File: config.mk
export PLATFORM = ihp-sg13g2
export DESIGN_NAME = haar_stage_accumulator
export DESIGN_NICKNAME = d
export VERILOG_FILES = /design/src/rtl/haar_stage_accumulator.sv
export SDC_FILE = /design/constraint.sdc
export NUM_CORES = 1
export LEC_CHECK = 0
export BUFFER_PORTS_ARGS = -buffer_cell sg13g2_buf_1
export CORE_MARGIN = 18
export CORE_UTILIZATION = 30
export CTS_CLUSTER_SIZE = 6
export DETAILED_ROUTE_END_ITERATION = 10
export GPL_TIMING_DRIVEN = 0
export PLACE_DENSITY = 0.42
export SLEW_MARGIN = 0
export SYNTH_ARGS = -nofsm -noshare
export SYNTH_HDL_FRONTEND = slang
export SYNTH_SLANG_ARGS = --single-unit
File: constraint.sdc
create_clock -name clk -period 2.8 [get_ports clk]
set_clock_uncertainty 0.2 [all_clocks]
set_input_delay 0.28 -clock clk [delete_from_list [all_inputs] [get_ports clk]]
set_output_delay 0.28 -clock clk [all_outputs]
set_load 0.01 [all_outputs]
File: src/rtl/haar_stage_accumulator.sv
// Per-stage accumulator for Haar cascade leaf values: saturating signed sum of
// N leaf values, signed compare against the stage threshold, registered verdict.
module haar_stage_accumulator #(
    parameter int DATA_WIDTH  = 8,
    parameter int SUM_WIDTH   = 16,
    parameter int COUNT_WIDTH = 8
) (
    input  logic                        clk,
    input  logic                        reset,
    input  logic                        i_start,
    input  logic [COUNT_WIDTH-1:0]      i_num_classifiers,
    input  logic signed [SUM_WIDTH-1:0] i_stage_threshold,
    input  logic                        i_valid,
    input  logic signed [DATA_WIDTH-1:0] i_haarvalue,
    output logic                        o_ready,
    output logic                        o_busy,
    output logic                        o_done,
    output logic                        o_pass,
    output logic signed [SUM_WIDTH-1:0] o_sum
);

    localparam logic signed [SUM_WIDTH-1:0] SUM_MAX = {1'b0, {(SUM_WIDTH-1){1'b1}}};
    localparam logic signed [SUM_WIDTH-1:0] SUM_MIN = {1'b1, {(SUM_WIDTH-1){1'b0}}};

    typedef enum logic [1:0] {
        IDLE   = 2'd0,
        ACCUM  = 2'd1,
        DECIDE = 2'd2,
        DONE   = 2'd3
    } state_t;

    state_t                    state;
    logic [COUNT_WIDTH-1:0]    num;
    logic [COUNT_WIDTH-1:0]    cnt;
    logic [COUNT_WIDTH-1:0]    cnt_next;
    logic signed [SUM_WIDTH-1:0] thr;
    logic signed [SUM_WIDTH-1:0] acc;
    logic signed [SUM_WIDTH-1:0] val_ext;
    logic [SUM_WIDTH:0]        wide;
    logic signed [SUM_WIDTH-1:0] sat_sum;

    // One guard bit: overflow shows up as the two top bits disagreeing,
    // and the guard bit carries the true sign of the unclamped result.
    always_comb begin
        val_ext  = SUM_WIDTH'(i_haarvalue);
        wide     = {acc[SUM_WIDTH-1], acc} + {val_ext[SUM_WIDTH-1], val_ext};
        sat_sum  = wide[SUM_WIDTH-1:0];
        if (wide[SUM_WIDTH] != wide[SUM_WIDTH-1])
            sat_sum = wide[SUM_WIDTH] ? SUM_MIN : SUM_MAX;
        cnt_next = cnt + COUNT_WIDTH'(1);
    end

    always_ff @(posedge clk) begin
        if (reset) begin
            state   <= IDLE;
            num     <= '0;
            cnt     <= '0;
            thr     <= '0;
            acc     <= '0;
            o_ready <= 1'b0;
            o_busy  <= 1'b0;
            o_done  <= 1'b0;
            o_pass  <= 1'b0;
            o_sum   <= '0;
        end else begin
            case (state)
                IDLE: begin
                    o_done <= 1'b0;
                    if (i_start) begin
                        num    <= i_num_classifiers;
                        thr    <= i_stage_threshold;
                        acc    <= '0;
                        cnt    <= '0;
                        o_pass <= 1'b0;
                        o_sum  <= '0;
                        o_busy <= 1'b1;
                        // An empty stage skips accumulation and is judged on a zero sum.
                        if (i_num_classifiers != '0) begin
                            state   <= ACCUM;
                            o_ready <= 1'b1;
                        end else begin
                            state <= DECIDE;
                        end
                    end
                end
                ACCUM: begin
                    if (i_valid) begin
                        acc <= sat_sum;
                        cnt <= cnt_next;
                        if (cnt_next == num) begin
                            state   <= DECIDE;
                            o_ready <= 1'b0;
                        end
                    end
                end
                DECIDE: begin
                    o_pass <= (acc >= thr);
                    o_sum  <= acc;
                    o_done <= 1'b1;
                    state  <= DONE;
                end
                DONE: begin
                    o_done <= 1'b0;
                    o_busy <= 1'b0;
                    state  <= IDLE;
                end
                default: begin
                    state   <= IDLE;
                    o_ready <= 1'b0;
                    o_busy  <= 1'b0;
                    o_done  <= 1'b0;
                end
            endcase
        end
    end

endmodule
File: ihp-sg13g2_excerpts/config.mk
# From ihp-sg13g2/config.mk (excerpt)
# A value set with ?= is a default, which the design's own settings replace.
export DONT_USE_CELLS += \
sg13g2_lgcp_1 \
sg13g2_sighold \
sg13g2_slgcp_1 \
sg13g2_dfrbp_2
export MIN_ROUTING_LAYER    ?= Metal2
export MAX_ROUTING_LAYER    ?= Metal5
File: ihp-sg13g2_excerpts/tech.lef
# From ihp-sg13g2/lef/sg13g2_tech.lef (excerpt)
LAYER Metal1
  TYPE ROUTING ;
  DIRECTION HORIZONTAL ;
  PITCH 0.42 ;
  WIDTH 0.16 ;
END Metal1
LAYER Metal2
  TYPE ROUTING ;
  DIRECTION VERTICAL ;
  PITCH 0.48 ;
  WIDTH 0.20 ;
END Metal2
LAYER Metal3
  TYPE ROUTING ;
  DIRECTION HORIZONTAL ;
  PITCH 0.42 ;
  WIDTH 0.20 ;
END Metal3
LAYER Metal4
  TYPE ROUTING ;
  DIRECTION VERTICAL ;
  PITCH 0.48 ;
  WIDTH 0.20 ;
END Metal4
LAYER Metal5
  TYPE ROUTING ;
  DIRECTION HORIZONTAL ;
  PITCH 0.42 ;
  WIDTH 0.20 ;
END Metal5
# From ihp-sg13g2/lef/sg13g2_stdcell.lef (excerpt)
SITE CoreSite
  CLASS CORE ;
  SIZE 0.48 BY 3.78 ;
END CoreSite
File: ihp-sg13g2_excerpts/setRC.tcl
# From ihp-sg13g2/setRC.tcl (excerpt)
# kohm/um and pF/um, for estimates until the routed wires are extracted.
set_layer_rc -layer Metal2 -resistance 2.53519E-03 -capacitance 1.69121E-04
set_layer_rc -layer Metal3 -resistance 1.54329E-03 -capacitance 1.82832E-04
set_layer_rc -layer Metal4 -resistance 6.31424E-04 -capacitance 1.66454E-04
set_layer_rc -layer Metal5 -resistance 6.84051E-04 -capacitance 8.57431E-05
set_wire_rc -signal -resistance 2.07259E-03 -capacitance 1.73072E-04
set_wire_rc -clock -resistance 2.48603E-03 -capacitance 1.44812E-04
File: ihp-sg13g2_excerpts/cells.lib
/* An excerpt, not the whole library; the values are those that the flow read. Cells: for some kinds
   of gate, the type with the most instances after synthesis of run 1. It also covers part of the
   worst setup path after synthesis of run 1. Delay tables are given for some arcs of that path, cut
   to the rows and columns near its slews and loads. Of an arc's conditions, only those that set its
   delay on the path are kept. The other tables are samples, cut to their first index points.
   Everything else is left out. */
/* ihp-sg13g2/lib/sg13g2_stdcell_typ_1p20V_25C.lib */
library (sg13g2_stdcell_typ_1p20V_25C) {
  delay_model : table_lookup;
  capacitive_load_unit (1,pf);
  leakage_power_unit : "1pW";
  time_unit : "1ns";
  voltage_unit : "1V";
  nom_temperature : 25;
  nom_voltage : 1.2;
  operating_conditions (sg13g2_stdcell_typ_1p20V_25C) {
    process : 1;
    temperature : 25;
    voltage : 1.2;
  }
  lu_table_template (TIMING_DELAY_7x7ds1) {
    variable_1 : input_net_transition;
    variable_2 : total_output_net_capacitance;
  }
  power_lut_template (passive_POWER_7x1ds1) {
    variable_1 : input_transition_time;
  }
  cell (sg13g2_a21oi_1) {
    area : 9.072;
    cell_leakage_power : 114.477;
    pin (Y) {
      direction : "output";
      function : "!((A1*A2)+B1)";
    }
    pin (A1) {
      direction : "input";
      capacitance : 0.00301392;
      rise_capacitance : 0.00298592;
      fall_capacitance : 0.00304192;
    }
    pin (A2) {
      direction : "input";
      capacitance : 0.00304949;
      rise_capacitance : 0.00309582;
      fall_capacitance : 0.00300316;
    }
    pin (B1) {
      direction : "input";
      capacitance : 0.00287829;
      rise_capacitance : 0.0029488;
      fall_capacitance : 0.00280779;
    }
  }
  cell (sg13g2_a221oi_1) {
    area : 14.5152;
    pin (Y) {
      direction : "output";
      function : "!((A1*A2)+(B1*B2)+C1)";
      timing () {
        related_pin : "B1";
        timing_sense : negative_unate;
        timing_type : combinational;
        when : "(A1 * !A2 * B2 * !C1)";
        cell_rise (TIMING_DELAY_7x7ds1) {
          index_1 ("0.0186, 0.0966");
          index_2 ("0.001, 0.0234");
          values ( \
            "0.0954356, 0.296232", \
            "0.122105, 0.32595" \
          );
        }
        cell_fall (TIMING_DELAY_7x7ds1) {
          index_1 ("0.0186, 0.0966");
          index_2 ("0.001, 0.0234, 0.039");
          values ( \
            "0.0456987, 0.140543, 0.204977", \
            "0.0772352, 0.182867, 0.247744" \
          );
        }
      }
    }
    pin (A1) {
      direction : "input";
      capacitance : 0.00296655;
      rise_capacitance : 0.00294125;
      fall_capacitance : 0.00299185;
    }
    pin (A2) {
      direction : "input";
      capacitance : 0.00300247;
      rise_capacitance : 0.00305076;
      fall_capacitance : 0.00295419;
    }
    pin (B1) {
      direction : "input";
      capacitance : 0.00292453;
      rise_capacitance : 0.00291621;
      fall_capacitance : 0.00293285;
    }
    pin (B2) {
      direction : "input";
      capacitance : 0.00302059;
      rise_capacitance : 0.00308525;
      fall_capacitance : 0.00295594;
    }
    pin (C1) {
      direction : "input";
      capacitance : 0.0028559;
      rise_capacitance : 0.00293337;
      fall_capacitance : 0.00277843;
    }
  }
  cell (sg13g2_buf_1) {
    area : 7.2576;
    cell_leakage_power : 110.317;
    pin (X) {
      direction : "output";
      function : "A";
    }
    pin (A) {
      direction : "input";
      capacitance : 0.00226339;
      rise_capacitance : 0.00229273;
      fall_capacitance : 0.00223405;
    }
  }
  cell (sg13g2_buf_4) {
    area : 14.5152;
    pin (X) {
      direction : "output";
      function : "A";
      timing () {
        related_pin : "A";
        timing_sense : positive_unate;
        timing_type : combinational;
        cell_fall (TIMING_DELAY_7x7ds1) {
          index_1 ("0.0186, 0.0966");
          index_2 ("0.001, 0.0936");
          values ( \
            "0.0624446, 0.126646", \
            "0.0998451, 0.165055" \
          );
        }
      }
    }
    pin (A) {
      direction : "input";
      capacitance : 0.00370215;
      rise_capacitance : 0.0038592;
      fall_capacitance : 0.00354511;
    }
  }
  cell (sg13g2_dfrbpq_1) {
    area : 48.9888;
    cell_leakage_power : 510.516;
    pin (Q) {
      direction : "output";
      function : "IQ";
    }
    pin (CLK) {
      direction : "input";
      capacitance : 0.00276968;
      rise_capacitance : 0.00296935;
      fall_capacitance : 0.00253673;
      internal_power () {
        rise_power (passive_POWER_7x1ds1) {
          index_1 ("0.0186, 0.0966");
          values ( \
            "0.0110468, 0.0106605" \
          );
        }
      }
    }
    pin (D) {
      direction : "input";
      capacitance : 0.00141962;
      rise_capacitance : 0.00140953;
      fall_capacitance : 0.00142972;
    }
    pin (RESET_B) {
      direction : "input";
      capacitance : 0.00508666;
      rise_capacitance : 0.00509659;
      fall_capacitance : 0.00507838;
    }
    ff (IQ,IQN) {
      clear : "RESET_B'";
      clocked_on : "CLK";
      next_state : "D";
    }
  }
  cell (sg13g2_nand2_1) {
    area : 7.2576;
    cell_leakage_power : 81.2456;
    pin (Y) {
      direction : "output";
      function : "!(A*B)";
    }
    pin (A) {
      direction : "input";
      capacitance : 0.00288593;
      rise_capacitance : 0.00292764;
      fall_capacitance : 0.00284422;
    }
    pin (B) {
      direction : "input";
      capacitance : 0.00297812;
      rise_capacitance : 0.00309603;
      fall_capacitance : 0.0028602;
    }
  }
  cell (sg13g2_nor2_1) {
    area : 7.2576;
    cell_leakage_power : 82.9235;
    pin (Y) {
      direction : "output";
      function : "!(A+B)";
    }
    pin (A) {
      direction : "input";
      capacitance : 0.00304068;
      rise_capacitance : 0.00301218;
      fall_capacitance : 0.00306918;
    }
    pin (B) {
      direction : "input";
      capacitance : 0.00291906;
      rise_capacitance : 0.00299277;
      fall_capacitance : 0.00284534;
    }
  }
  cell (sg13g2_o21ai_1) {
    area : 9.072;
    pin (Y) {
      direction : "output";
      function : "!((A1+A2)*B1)";
      timing () {
        related_pin : "A2";
        timing_sense : negative_unate;
        timing_type : combinational;
        cell_fall (TIMING_DELAY_7x7ds1) {
          index_1 ("0.0186, 0.0966");
          index_2 ("0.001, 0.0234");
          values ( \
            "0.0393224, 0.133673", \
            "0.0625656, 0.168741" \
          );
        }
      }
    }
    pin (A1) {
      direction : "input";
      capacitance : 0.00337155;
      rise_capacitance : 0.00346418;
      fall_capacitance : 0.00327892;
    }
    pin (A2) {
      direction : "input";
      capacitance : 0.0033406;
      rise_capacitance : 0.00352754;
      fall_capacitance : 0.00315366;
    }
    pin (B1) {
      direction : "input";
      capacitance : 0.00320963;
      rise_capacitance : 0.00329962;
      fall_capacitance : 0.00311964;
    }
  }
  cell (sg13g2_or4_1) {
    area : 14.5152;
    pin (X) {
      direction : "output";
      function : "(A+B+C+D)";
      timing () {
        related_pin : "B";
        timing_sense : positive_unate;
        timing_type : combinational;
        cell_fall (TIMING_DELAY_7x7ds1) {
          index_1 ("0.0186, 0.0966");
          index_2 ("0.001, 0.0234");
          values ( \
            "0.181325, 0.268258", \
            "0.207851, 0.294941" \
          );
        }
      }
    }
    pin (A) {
      direction : "input";
      capacitance : 0.00258785;
      rise_capacitance : 0.00260102;
      fall_capacitance : 0.00257468;
    }
    pin (B) {
      direction : "input";
      capacitance : 0.00249715;
      rise_capacitance : 0.00253225;
      fall_capacitance : 0.00246206;
    }
    pin (C) {
      direction : "input";
      capacitance : 0.00246439;
      rise_capacitance : 0.00251537;
      fall_capacitance : 0.00241342;
    }
    pin (D) {
      direction : "input";
      capacitance : 0.00238229;
      rise_capacitance : 0.00248657;
      fall_capacitance : 0.00227801;
    }
  }
}
# --- Use of the excerpt's cells after synthesis of run 1 ---
synth_cells_by_type:
  columns: ["lib_cell", "n", "total_area_um2"]
  rows:
  - ["nand2_1", 90, 653.2]
  - ["dfrbpq_1", 70, 3429.2]
  - ["a21oi_1", 64, 580.6]
  - ["nor2_1", 62, 450.0]
  - ["buf_1", 46, 333.8]
  - ["o21ai_1", 42, 381.0]
  - ["a221oi_1", 19, 275.8]
  - ["buf_4", 5, 72.6]
  - ["or4_1", 3, 43.5]
  - ["types not in the excerpt (22)", 215, 2265.1]
  - ["total", 616, 8484.9]

# --- Worst setup path after synthesis of run 1, arc by arc ---
# OpenSTA, ideal clock, no wires.
synth_launch:
  path_type: "input-to-reg"
  port_arrival_ns: 0.2800
synth_path_arcs:
  columns: ["lib_cell", "arc", "edge_in_out", "input_transition_ns", "fanout", "load_pF", "arc_delay_ns", "t_out_ns"]
  rows:
  - ["a22oi_1", "A2 to Y", "fall to rise", 0.0000, 2, 0.0065, 0.0862, 0.3662]
  - ["o21ai_1", "A2 to Y", "rise to fall", 0.0921, 1, 0.0036, 0.0732, 0.4394]
  - ["buf_4", "A to X", "fall to fall", 0.0463, 7, 0.0201, 0.0891, 0.5285]
  - ["a221oi_1", "B1 to Y", "fall to rise", 0.0312, 5, 0.0145, 0.2213, 0.7498]
  - ["or3_1", "B to X", "rise to rise", 0.2480, 1, 0.0027, 0.1495, 0.8993]
  - ["buf_2", "A to X", "rise to rise", 0.0310, 4, 0.0149, 0.0834, 0.9827]
  - ["a22oi_1", "A2 to Y", "rise to fall", 0.0424, 1, 0.0036, 0.0686, 1.0513]
  - ["buf_4", "A to X", "fall to fall", 0.0686, 6, 0.0204, 0.1000, 1.1513]
  - ["o21ai_1", "A2 to Y", "fall to rise", 0.0320, 1, 0.0029, 0.0772, 1.2285]
  - ["a221oi_1", "B1 to Y", "rise to fall", 0.0688, 1, 0.0025, 0.0727, 1.3011]
  - ["or4_1", "B to X", "fall to fall", 0.0662, 1, 0.0014, 0.1992, 1.5003]
synth_capture:
  arrival_ns: 1.5003
  required_time_ns: 2.4761
  path_slack_ns: 0.9758

==> results of run 1 <==
flip-flops by register name, summed over array words and instances (netlist names), 2 cells and up:
signal and flops:
num 8, cnt 8, o_sum 16, acc 16, thr 16, state 2
kinds of logic (layout without fill, tap and decap cells):
group           Yosys count  after routing
compound gates          165            165
simple gates            265            265
mux                       6              6
buf+inv                  87            221
other cells               1             70
xor+xnor                 22             22
flops                    70             70
synth_stat cells, drive strengths merged:
cell type / count
a21o: 11
a21oi: 65
a221oi: 19
a22oi: 28
and2: 12
and4: 3
buf: 61
dfrbpq: 70
inv: 26
mux2: 6
nand2: 90
nand2b: 14
nand3: 18
nand3b: 7
nand4: 7
nor2: 62
nor2b: 10
nor3: 20
nor4: 12
o21ai: 42
or2: 4
or3: 3
or4: 3
tiehi: 1
xnor2: 12
xor2: 10
what timing repair did:
action | 4_1_cts | 5_1_grt
setup buffers | 0 | 0
hold endpoints to repair | 24 | 0
hold buffers | 24 | 0
metrics by stage:
stage	utilization	setup slack, ns	hold slack (ns)	cells	power, uW
after floorplan	-	0.9758	0.07759	685	1686
after global placement	0.3361	0.4983	0.08789	737	1793
after detailed placement	0.3442	0.4293	0.08268	768	1811
after CTS	0.3871	0.5623	0.06255	819	3091
after global routing	0.3871	0.3474	0.09703	819	3187
final	0.3871	0.5656	0.08569	819	3065
layer usage:
layer   vias to the layer above  share of wire
Metal5                        -              0
Metal4                        0          0.039
Metal3                       89           0.43
Metal1                     2523              -
Metal2                     2190           0.53
power breakdown:
part           total, uW  internal [uW]  switching (uW)
clock network       1240            865             377
registers           1430           1410            19.7
logic                391            151             240
layout by cell type (no fill, tap or decap), types with 14 or more instances in the layout:
| cell | n |
|---|---|
| a21oi_1 | 64 |
| a221oi_1 | 19 |
| a22oi_1 | 28 |
| buf_1 | 129 |
| buf_16 | 16 |
| dfrbpq_1 | 70 |
| dlygate4sd3_1 | 24 |
| inv_1 | 36 |
| nand2_1 | 90 |
| nand2b_1 | 14 |
| nand3_1 | 18 |
| nor2_1 | 62 |
| nor3_1 | 20 |
| o21ai_1 | 42 |
| tiehi | 70 |
path summary, 6_finish.rpt:
path / startpoint / end / slack (ns) / cells past startpoint
setup / recovery: acc[1] / acc[6] / 0.57 / 12
setup reg to reg: acc[1] / acc[6] / 0.57 / 12
hold reg to reg: o_ready / o_ready / 0.09 / 2
hold / removal: i_start / state[0] / 0.09 / 3
layout make-up:
type,instances,share of cell area
clock buffer,17,0.06948
clock inverter,10,0.005047
tie,70,0.04711
timing repair buffer,107,0.09219
buffer,61,0.05013
sequential,70,0.3180
multi-input combinational,458,0.4049
inverter,26,0.01312
worst register-to-register path: stages, from the launching register on:
cell and delay [ns]:
dfrbpq_1 0.19, buf_8 0.09, a22oi_1 0.08, o21ai_1 0.12, buf_4 0.14, a221oi_1 0.16, nor4_1 0.32, a21oi_2 0.11
buf_1 0.19, nand3b_1 0.10, buf_1 0.16, nand2_1 0.09, a221oi_1 0.15
==> results_dict.tcl, run 1 <==
set metrics [dict create \
    run_status "finished with violations" \
    violations_in_the_final_reports "max-fanout violations" \
    synth_simple_gate_area_share 0.2643 \
    cts_buffers 17 \
    worstSetupPathType "flop to flop" \
    synth_largest_area_cell "dfrbpq_1" \
    synthesized_area_fraction_occupied_by_ao_oa_aoi_and_oai_cells 0.1998 \
    post-route-drc-count 0 \
    clock_latency_reported_for_the_late_side_of_the_worst_skew_pair_ns 0.30 \
    worst_slew_pin_tran_ns 0.3490 \
    pin_count 56 \
    cpMaxStageDelayCell "nor4_1" \
    yosys_warnings 1 \
    grt.metal3_usage 0.1181 \
    synth_area_um2 8486 \
    critical-path-top-delay-family "compound AO/OA/AOI/OAI gates" \
    overall_global_routing_resource_usage 0.07557 \
    antenna_found_initial 0 \
    routed-wl-metal3_um 9844 \
    cts.sinks 70 \
    place.gp.congestion 0.4763 \
    timing.final.setup_violations 0 \
    yosys-mux-area-fraction 0.01283 \
    power_density_normalized_to_cell_area_nw_per_um2 284.2 \
    detail_route.wirelength_um 22680 \
    worst_slew_margin_rel 0.8608 \
    grt_first_pass_wirelength_um 34860 \
    num_antenna_cells 0 \
    layout_cell_share_with_drive_strength_beyond_1 0.04151 \
    tritoncts "built" \
    number_of_max_fanout_violations_in_the_final_report 1 \
    global_route.overflow_total 0 \
    timing.critical_path.arrival_ns 2.19 \
    netlist_instances 616 \
    power_leakage_uw 1.107 \
    grt_max_degree 17 \
    finalHoldViolCount 0 \
    drtAntennaViolNets 0 \
    num-fill-cells 1849 \
    cts_max_level 4 \
    sum_of_buffers_and_inverters_on_the_critical_path 4 \
    yosys.area_share.xor_xnor 0.03764 \
    clock_tree_root_buffer_cell "buf_8" \
    die_w_um 204.2 \
    num-nets-final 847 \
    synth_largest_type_area_fraction 0.4042 \
    timing.hold.worst.class "input pin to flop" \
    ys_top_cells_by_area "dfrbpq_1 40%, nand2_1 7.7%, a21oi_1 6.8%" \
    critPathLaunchType "flop" \
    grt_setup_unrepaired "false" \
    placed_area_um2 9589 \
    cts_resized 0 \
    synth.yosys.seq_area_share 0.4042 \
    max_freq_mhz 447.6 \
    yosys_register_bits 70 \
    cp_data_required_time_ns 2.75 \
    metal2_capacity_usage_during_global_routing 0.1898 \
    port-buffer-count 52 \
    endpoint_kind "flop" \
    final.setup.tns_ns 0 \
    yosys_cell_types 31 \
    dr_total_vias 4802 \
    avgViaCountPerCell 5.863 \
    taps 0 \
    initialDrtViolationCount 300 \
    coreArea_um2 27860 \
    die_y_um 204.2 \
    critical_path_peak_fanout 8 \
    cts_buffer_depth 2 \
    wl_metal4_um 874 \
    routed_length_on_metal2_um 11970 \
    dp_hpwl_um 18130 \
    largest_incremental_delay_on_the_critical_path_ns 0.32 \
    crit_chain "buf_8, a22oi_1, o21ai_1, buf_4, a221oi_1, nor4_1, a21oi_2, buf_1, nand3b_1, buf_1, nand2_1, a221oi_1" \
    clkTransAtPathRegs_ns 0.03 \
    synth_comb_area_leader "simple AND/OR/NAND/NOR gates" \
    final_period_minus_worst_setup_slack_ns 2.234 \
    timing.final.max_slew_violations 0 \
    ir_worst_vdd_uv 17300 \
    drt-wirelength-per-cell_um 27.70 \
    syn_to_layout_area_delta_pct 27.09 \
    final_cycle_utilization_of_the_critical_path 0.7980 \
    drt_pass1_iterations 4 \
    busiest_layer "Metal2" \
    multiInputGateArea_um2 4367 \
    metal4_resource_use_gr 0.002784 \
    sequential_cell_area_um2 3429 \
    cap_viol_max_count 0 \
    die_area_um2 41690 \
    syn_area_per_cell_um2 13.78 \
    vias_in_the_first_global_route 4967 \
    start_util 0.3046 \
    core.rowCount 44 \
    final_area_um2 10780 \
]
Note: power is estimated with default switching activity, not from simulation.
==> inputs of run 2 (changes only) <==
--- a/config.mk
+++ b/config.mk
@@ -5,13 +5,14 @@
 export SDC_FILE = /design/constraint.sdc
 export NUM_CORES = 1
 export LEC_CHECK = 0
+export ABC_AREA = 1
 export BUFFER_PORTS_ARGS = -buffer_cell sg13g2_buf_1
 export CORE_MARGIN = 18
 export CORE_UTILIZATION = 30
 export CTS_CLUSTER_SIZE = 6
 export DETAILED_ROUTE_END_ITERATION = 10
 export GPL_TIMING_DRIVEN = 0
-export PLACE_DENSITY = 0.42
+export PLACE_DENSITY = 0.43
 export SLEW_MARGIN = 0
 export SYNTH_ARGS = -nofsm -noshare
 export SYNTH_HDL_FRONTEND = slang
==> constraint.sdc (replaced) <==
create_clock -name clk -period 2.2 [get_ports clk]
set_clock_uncertainty 0.2 [all_clocks]
set_input_delay 0.22 -clock clk [delete_from_list [all_inputs] [get_ports clk]]
set_output_delay 0.22 -clock clk [all_outputs]
set_load 0.01 [all_outputs]
==> run 2 against run 1 <==
The run ends with max-fanout violations, negative setup slack unresolved. Synthesized cell count shrank 13%. Core utilization up 2.5 points. Via count is 16% lower.
==> results_dict.tcl, run 2 <==
set metrics [dict create \
    power_density_normalized_to_cell_area_nw_per_um2 371.6 \
    drt-wirelength-per-cell_um 24.47 \
    die_area_um2 39220 \
    timing.rr.start "acc[0]" \
    grt_first_pass_wirelength_um 28790 \
    worst-path-stages 23 \
    cts_buffer_depth 2 \
    fin_hold_ws_ns 0.02970 \
    yosys_register_bits 70 \
    timing.final.ws_setup_ns -0.07519 \
    die_w_um 198.1 \
    initialDrtViolationCount 185 \
    hold_path.startpoint "i_valid" \
    die_y_um 198.1 \
    number_of_max_fanout_violations_in_the_final_report 1 \
    coreArea_um2 25680 \
    rr_worst_depth 23 \
    critical-path-top-delay-family "simple AND/OR/NAND/NOR gates" \
    cpMaxStageDelayCell "dfrbpq_2" \
    synth_area_um2 7878 \
    wl_metal4_um 474 \
    pin_count 56 \
    overall_global_routing_resource_usage 0.06676 \
    cell_repeated_most_along_the_worst_path "nand3_1" \
    worst_slew_margin_rel 0.8113 \
    port-buffer-count 53 \
    largest_incremental_delay_on_the_critical_path_ns 0.19 \
    detail_route.wirelength_um 18790 \
    routed-wl-metal3_um 8020 \
    placed_area_um2 8923 \
    syn_area_per_cell_um2 14.75 \
    timing.final.setup_violations 9 \
    synth.yosys.seq_area_share 0.4353 \
    hold_path_depth 5 \
    cp_data_required_time_ns 2.17 \
    final_area_um2 10570 \
    synthFlopType "dfrbpq_1" \
    ys_top_cells_by_area "dfrbpq_1 44%, nand2_1 7.6%, nand2_2 5.7%" \
    taps 0 \
    critical_path.reg2reg.endpoint "acc[15]" \
    clock_latency_reported_for_the_late_side_of_the_worst_skew_pair_ns 0.30 \
    routed_length_on_metal2_um 10300 \
    ir_worst_vdd_uv 3818 \
    cts_buffers 17 \
    finalHoldViolCount 0 \
    syn_to_layout_area_delta_pct 34.20 \
    netlist_instances 534 \
    vias_in_the_first_global_route 4131 \
    violations_in_the_final_reports "max-fanout violations, negative setup slack" \
    run_status "finished with violations" \
    clkTransAtPathRegs_ns 0.03 \
    dp_hpwl_um 14440 \
    crit_chain "nand2_2, o21ai_1, buf_1, nand2_2, buf_1, buf_2, nand3_1, nand3_1, nand2_2, nand3_1, nand2_2, nand4_1, nand2_1, nand3_1, nand2_2, nand3_1, nand2_1, buf_1, nand2_1, nand3_1, nand2_1, nand2_1, a21oi_1" \
    clock_tree_root_buffer_cell "buf_8" \
    r2r_slack_ns -0.08 \
    maxUsedRoutingLayer "Metal4" \
    worst_slew_pin_tran_ns 0.4732 \
    post-synth-top-count-cell "nand2_1" \
    mostFrequentLayoutCells "119 x buf_1, 77 x nand2_1, 70 x inv_1, 70 x tiehi, 67 x dfrbpq_1" \
    dr_total_vias 4024 \
    core.rowCount 42 \
    start_util 0.3068 \
    num_antenna_cells 0 \
    synth_largest_type_area_fraction 0.4353 \
    timing.final.max_slew_violations 0 \
    critPathLaunchType "flop" \
    timing.critical_path.arrival_ns 2.25 \
    yosys_cell_types 29 \
    num-nets-final 796 \
    avgViaCountPerCell 5.240 \
    cts.sinks 70 \
    tritoncts "built" \
    drtAntennaViolNets 0 \
    power_leakage_uw 1.003 \
    final_common_cell "buf_1" \
    yosys_warnings 1 \
    timing.hold.worst_endpoint "state[1]" \
    endpoint_kind "flop" \
    worstSetupPathType "flop to flop" \
    drt_pass1_iterations 4 \
    synth_top_cells_by_count "83 x nand2_1, 70 x dfrbpq_1, 60 x inv_1" \
    layout_cell_share_with_drive_strength_beyond_1 0.1458 \
    final_period_minus_worst_setup_slack_ns 2.275 \
    cts_max_level 4 \
    grt_max_degree 17 \
    cap_viol_max_count 0 \
    critical_path_peak_fanout 2 \
    antenna_found_initial 0 \
    global_route.overflow_total 0 \
    sum_of_buffers_and_inverters_on_the_critical_path 4 \
    grt_setup_unrepaired "true" \
    final_cycle_utilization_of_the_critical_path 1.034 \
    post-route-drc-count 0 \
    timing.hold.worst.class "input pin to flop" \
    max_freq_mhz 439.5 \
    place.gp.congestion 0.5148 \
    synth_largest_area_cell "dfrbpq_1" \
    reg_top3 "acc x16, o_sum x16, thr x16" \
]
run 2: per-stage QoR:
step / util / setup slack (ns) / power (uW) / std cells / TNS [ns]
final: 0.4117 / -0.07519 / 3929 / 768 / -0.1605
after global routing: 0.4117 / -0.2930 / 4096 / 768 / -3.355
after global placement: 0.3412 / -0.07240 / 2285 / 656 / -0.6031
after floorplan: - / 0.2390 / 2166 / 603 / 0
after CTS: 0.4044 / -0.02592 / 3953 / 758 / -0.02592
after detailed placement: 0.3475 / -0.3708 / 2314 / 678 / -3.329
run 2: logic make-up (layout without fill, tap and decap cells):
| group | count (synthesis) | count (layout) | share of synthesized area |
|---|---|---|---|
| and+or+nand+nor | 214 | 214 | 0.2333 |
| AOI/OAI and AO/OA | 124 | 124 | 0.1581 |
| buffers and inverters | 92 | 257 | 0.1115 |
| DFF | 70 | 70 | 0.4353 |
| xor gates and xnor gates | 33 | 33 | 0.06081 |
| other | 1 | 70 | 0.0009214 |
run 2: worst max-delay path by stage:
stage	startpoint	end	slack [ns]
after floorplan	acc[0]	acc[14]	0.24
after global placement	i_haarvalue[0]	acc[13]	-0.07
after detailed placement	i_haarvalue[0]	acc[11]	-0.37
after CTS	acc[0]	acc[2]	-0.03
after global routing	acc[0]	acc[14]	-0.29
final	acc[0]	acc[15]	-0.08
run 2: per-layer routing:
layer,GRT usage,vias to the layer above
Metal1,-,2182
Metal2,0.1663,1765
Metal3,0.1052,77
Metal4,0.002375,0
Metal5,0,-
run 2: repair_timing:
item | in CTS | in global routing
setup endpoints to repair | 11 | 16
gates resized for setup | 9 | 14
pin swaps | 3 | 10
hold endpoints to repair | 27 | 0
hold buffers | 26 | 0
gates cloned | 0 | 0
setup buffers | 27 | 17
run 2: report_power, final:
group          switching, uW  internal [uW]
sequential              27.5           1810
clock                    481           1100
combinational            293            211
total                    801           3130
run 2: layout make-up:
type	instances	area, um2
inverter	60	326.6
buffer	32	551.6
timing repair buffer	138	1352
sequential	70	3435
tie	70	508.0
multi-input combinational	371	3596
clock buffer	17	749.3
clock inverter	10	54.43
fill	1645	15110
run 2: tightest hold or removal path, delay by kind of cell:
family	cells	cell delay, ns
and+or+nand+nor	2	0.09
buffers and inverters	2	0.10
AOI/OAI and AO/OA	1	0.08
==> inputs of run 3 (changes only) <==
--- a/config.mk
+++ b/config.mk
@@ -7,6 +7,7 @@
 export LEC_CHECK = 0
 export ABC_AREA = 1
 export BUFFER_PORTS_ARGS = -buffer_cell sg13g2_buf_1
+export CORE_ASPECT_RATIO = 1.4
 export CORE_MARGIN = 18
 export CORE_UTILIZATION = 30
 export CTS_CLUSTER_SIZE = 6
==> run 3 against run 2 <==
Register-to-register slack better by 0.08 ns. Wire length up 3.5%. Core utilization increased by 0.68 points. First-iteration DRC count shrank 26%. The run ends with max-fanout violations unresolved. Count of clock-buffer cells in the layout stayed put. Combinational power increased by 4.2%. Sequential share of layout area down 0.63 points. Clock power about the same. Critical endpoint is now acc[11]. Global-route usage increased by 0.26 points. Fmax rose by 3.6%. Sequential cell count unchanged. Largest power group unchanged.
==> results_dict.tcl, run 3 (synthesized netlist as in run 2, its figures left out) <==
set metrics [dict create \
    ir_worst_vdd_uv 16410 \
    r2r_slack_ns 0.003 \
    worst_slew_margin_rel 0.8053 \
    port-buffer-count 53 \
    final_period_minus_worst_setup_slack_ns 2.197 \
    rr_worst_depth 25 \
    timing.critical_path.arrival_ns 2.17 \
    avgViaCountPerCell 5.168 \
    clkTransAtPathRegs_ns 0.03 \
    pin_count 56 \
    fin_hold_ws_ns 0.05346 \
    finalHoldViolCount 0 \
    critPathLaunchType "flop" \
    start_util 0.3058 \
    timing.final.setup_violations 0 \
    timing.final.max_slew_violations 0 \
    timing.hold.worst.class "input pin to flop" \
    num-fill-cells 1696 \
    reg_top3 "acc x16, o_sum x16, thr x16" \
    timing.rr.start "acc[0]" \
    drt_pass1_iterations 4 \
    tritoncts "built" \
    layout_cell_share_with_drive_strength_beyond_1 0.1552 \
    grt_max_degree 17 \
    cts_max_level 4 \
    grt_first_pass_wirelength_um 29980 \
    cap_viol_max_count 0 \
    die_y_um 227.7 \
    cts_buffers 17 \
    layoutNonFillerInstCount 786 \
    clock_latency_reported_for_the_late_side_of_the_worst_skew_pair_ns 0.30 \
    power_density_normalized_to_cell_area_nw_per_um2 366.5 \
    clock_tree_root_buffer_cell "buf_8" \
    global_route.overflow_total 0 \
    worstSetupPathType "flop to flop" \
    routed_length_on_metal2_um 11260 \
    die_area_um2 39390 \
    drtAntennaViolNets 0 \
    routed-wl-metal3_um 7456 \
    post-route-drc-count 0 \
    detail_route.wirelength_um 19450 \
    timing.hold.worst_endpoint "state[1]" \
    initialDrtViolationCount 136 \
    power_leakage_uw 0.9863 \
    clockPowerShare 0.401 \
    run_status "finished with violations" \
    final_area_um2 10780 \
    power_frac_comb 0.133 \
    switching_power_summed_over_all_nets_uw 813.7 \
    num-nets-final 814 \
    taps 0 \
    total_instance_count_after_detailed_placement 678 \
    drt-wirelength-per-cell_um 24.74 \
    number_of_max_fanout_violations_in_the_final_report 1 \
    wl_metal4_um 735 \
    worst_slew_pin_tran_ns 0.4881 \
    hold_path_depth 5 \
    critical_path.reg2reg.endpoint "acc[11]" \
    violations_in_the_final_reports "max-fanout violations" \
    cts_buffer_depth 2 \
    dp_hpwl_um 15010 \
    cts.sinks 70 \
    endpoint_kind "flop" \
    netSwitchingFraction 0.2059 \
    placed_area_um2 8923 \
    utilization 0.4185 \
    syn_to_layout_area_delta_pct 36.85 \
    critical_path.startpoint "acc[0]" \
    core.rowCount 50 \
    final_common_cell "buf_1" \
    cp_data_required_time_ns 2.17 \
    mostFrequentLayoutCells "138 x buf_1, 70 x inv_1, 70 x tiehi" \
    max_freq_mhz 455.1 \
    num_antenna_cells 0 \
    overall_global_routing_resource_usage 0.06933 \
    intPower_uw 3137 \
    vias_in_the_first_global_route 4249 \
    hold_path.startpoint "i_valid" \
    dr_total_vias 4062 \
    antenna_found_initial 0 \
    final_cycle_utilization_of_the_critical_path 0.9987 \
    place.gp.congestion 0.4946 \
    grt_setup_unrepaired "true" \
    coreArea_um2 25760 \
    critical_path_peak_fanout 2 \
    power_frac_seq 0.467 \
    die_w_um 173.0 \
]
-- run 3: changes by cell type in the layout (fill, tap and decap cells not counted), moves of 2 or more --
cell	delta
nand2_1	-8
nand2_2	+8
buf_1	+19
a21oi_2	+2
a21oi_1	-2
buf_2	-2
-- run 3: worst max path at each step --
| stage | slack (ns) | cells past startpoint | end |
|---|---|---|---|
| finish | 0.003 | 25 | acc[11] |
| detailed placement | -0.42 | 26 | acc[12] |
| floorplan | 0.24 | 24 | acc[14] |
| global placement | -0.11 | 25 | acc[12] |
| global route | -0.17 | 25 | acc[12] |
| CTS | -0.03 | 25 | acc[12] |
-- run 3: stage by stage --
stage,setup TNS [ns],setup WS (ns),power (uW)
6_report,0,0.002842,3952
5_1_grt,-2.263,-0.1740,4110
4_1_cts,-0.08920,-0.02570,3977
3_5_place_dp,-4.188,-0.4164,2317
3_3_place_gp,-1.175,-0.1127,2290
2_1_floorplan,0,0.2390,2166
-- run 3: cell type report --
type	instances	area, um2	area share
Sequential cell	70	3435	0.3186
Multi-Input combinational cell	371	3640	0.3376
Inverter	60	326.6	0.03029
Buffer	32	551.6	0.05116
Tie cell	70	508.0	0.04712
Clock inverter	10	54.43	0.005049
Timing Repair Buffer	156	1517	0.1407
Clock buffer	17	749.3	0.06950
-- run 3: power by group through the flow --
| stage | sequential (uW) | combinational [uW] | clock [uW] |
|---|---|---|---|
| after floorplan | 1850 | 315 | 0 |
| after global placement | 1860 | 431 | 0 |
| after detailed placement | 1860 | 457 | 0 |
| after CTS | 1840 | 516 | 1620 |
| after global routing | 1850 | 588 | 1670 |
| final | 1840 | 525 | 1580 |
-- run 3: critical path, stage by stage, from the launching register on --
cell and delay, ns:
dfrbpq_2 0.20, nand2_2 0.06, o21ai_1 0.16, nand2_2 0.09, nand2_2 0.05, nand2b_2 0.05, nand2b_2 0.03, nand3_1 0.12
nand2b_2 0.05, nand2_2 0.07, nor2_2 0.06, nand2_2 0.05, nand2_2 0.04, nand3_1 0.08, nand2_2 0.05, buf_1 0.07
buf_1 0.06, buf_1 0.06, buf_1 0.06, buf_1 0.07, buf_1 0.07, xor2_1 0.12, nand2_2 0.06, nand2_2 0.04
nand2_2 0.04, a21oi_2 0.06
-- run 3: repair_timing --
item,in CTS,in global routing
pin swaps,10,9
hold buffers,26,0
setup endpoints to repair,12,16
cloned,0,0
resized for setup,15,22
setup buffers,56,6
endpoints found under the hold margin,28,0
-- run 3: per-layer routing --
layer | vias to the layer above | track usage | share of wire
Metal2 | 1786 | 0.1907 | 0.58
Metal4 | 0 | 0.003826 | 0.038
Metal1 | 2210 | - | -
Metal3 | 66 | 0.09586 | 0.38
Metal5 | - | 0 | 0
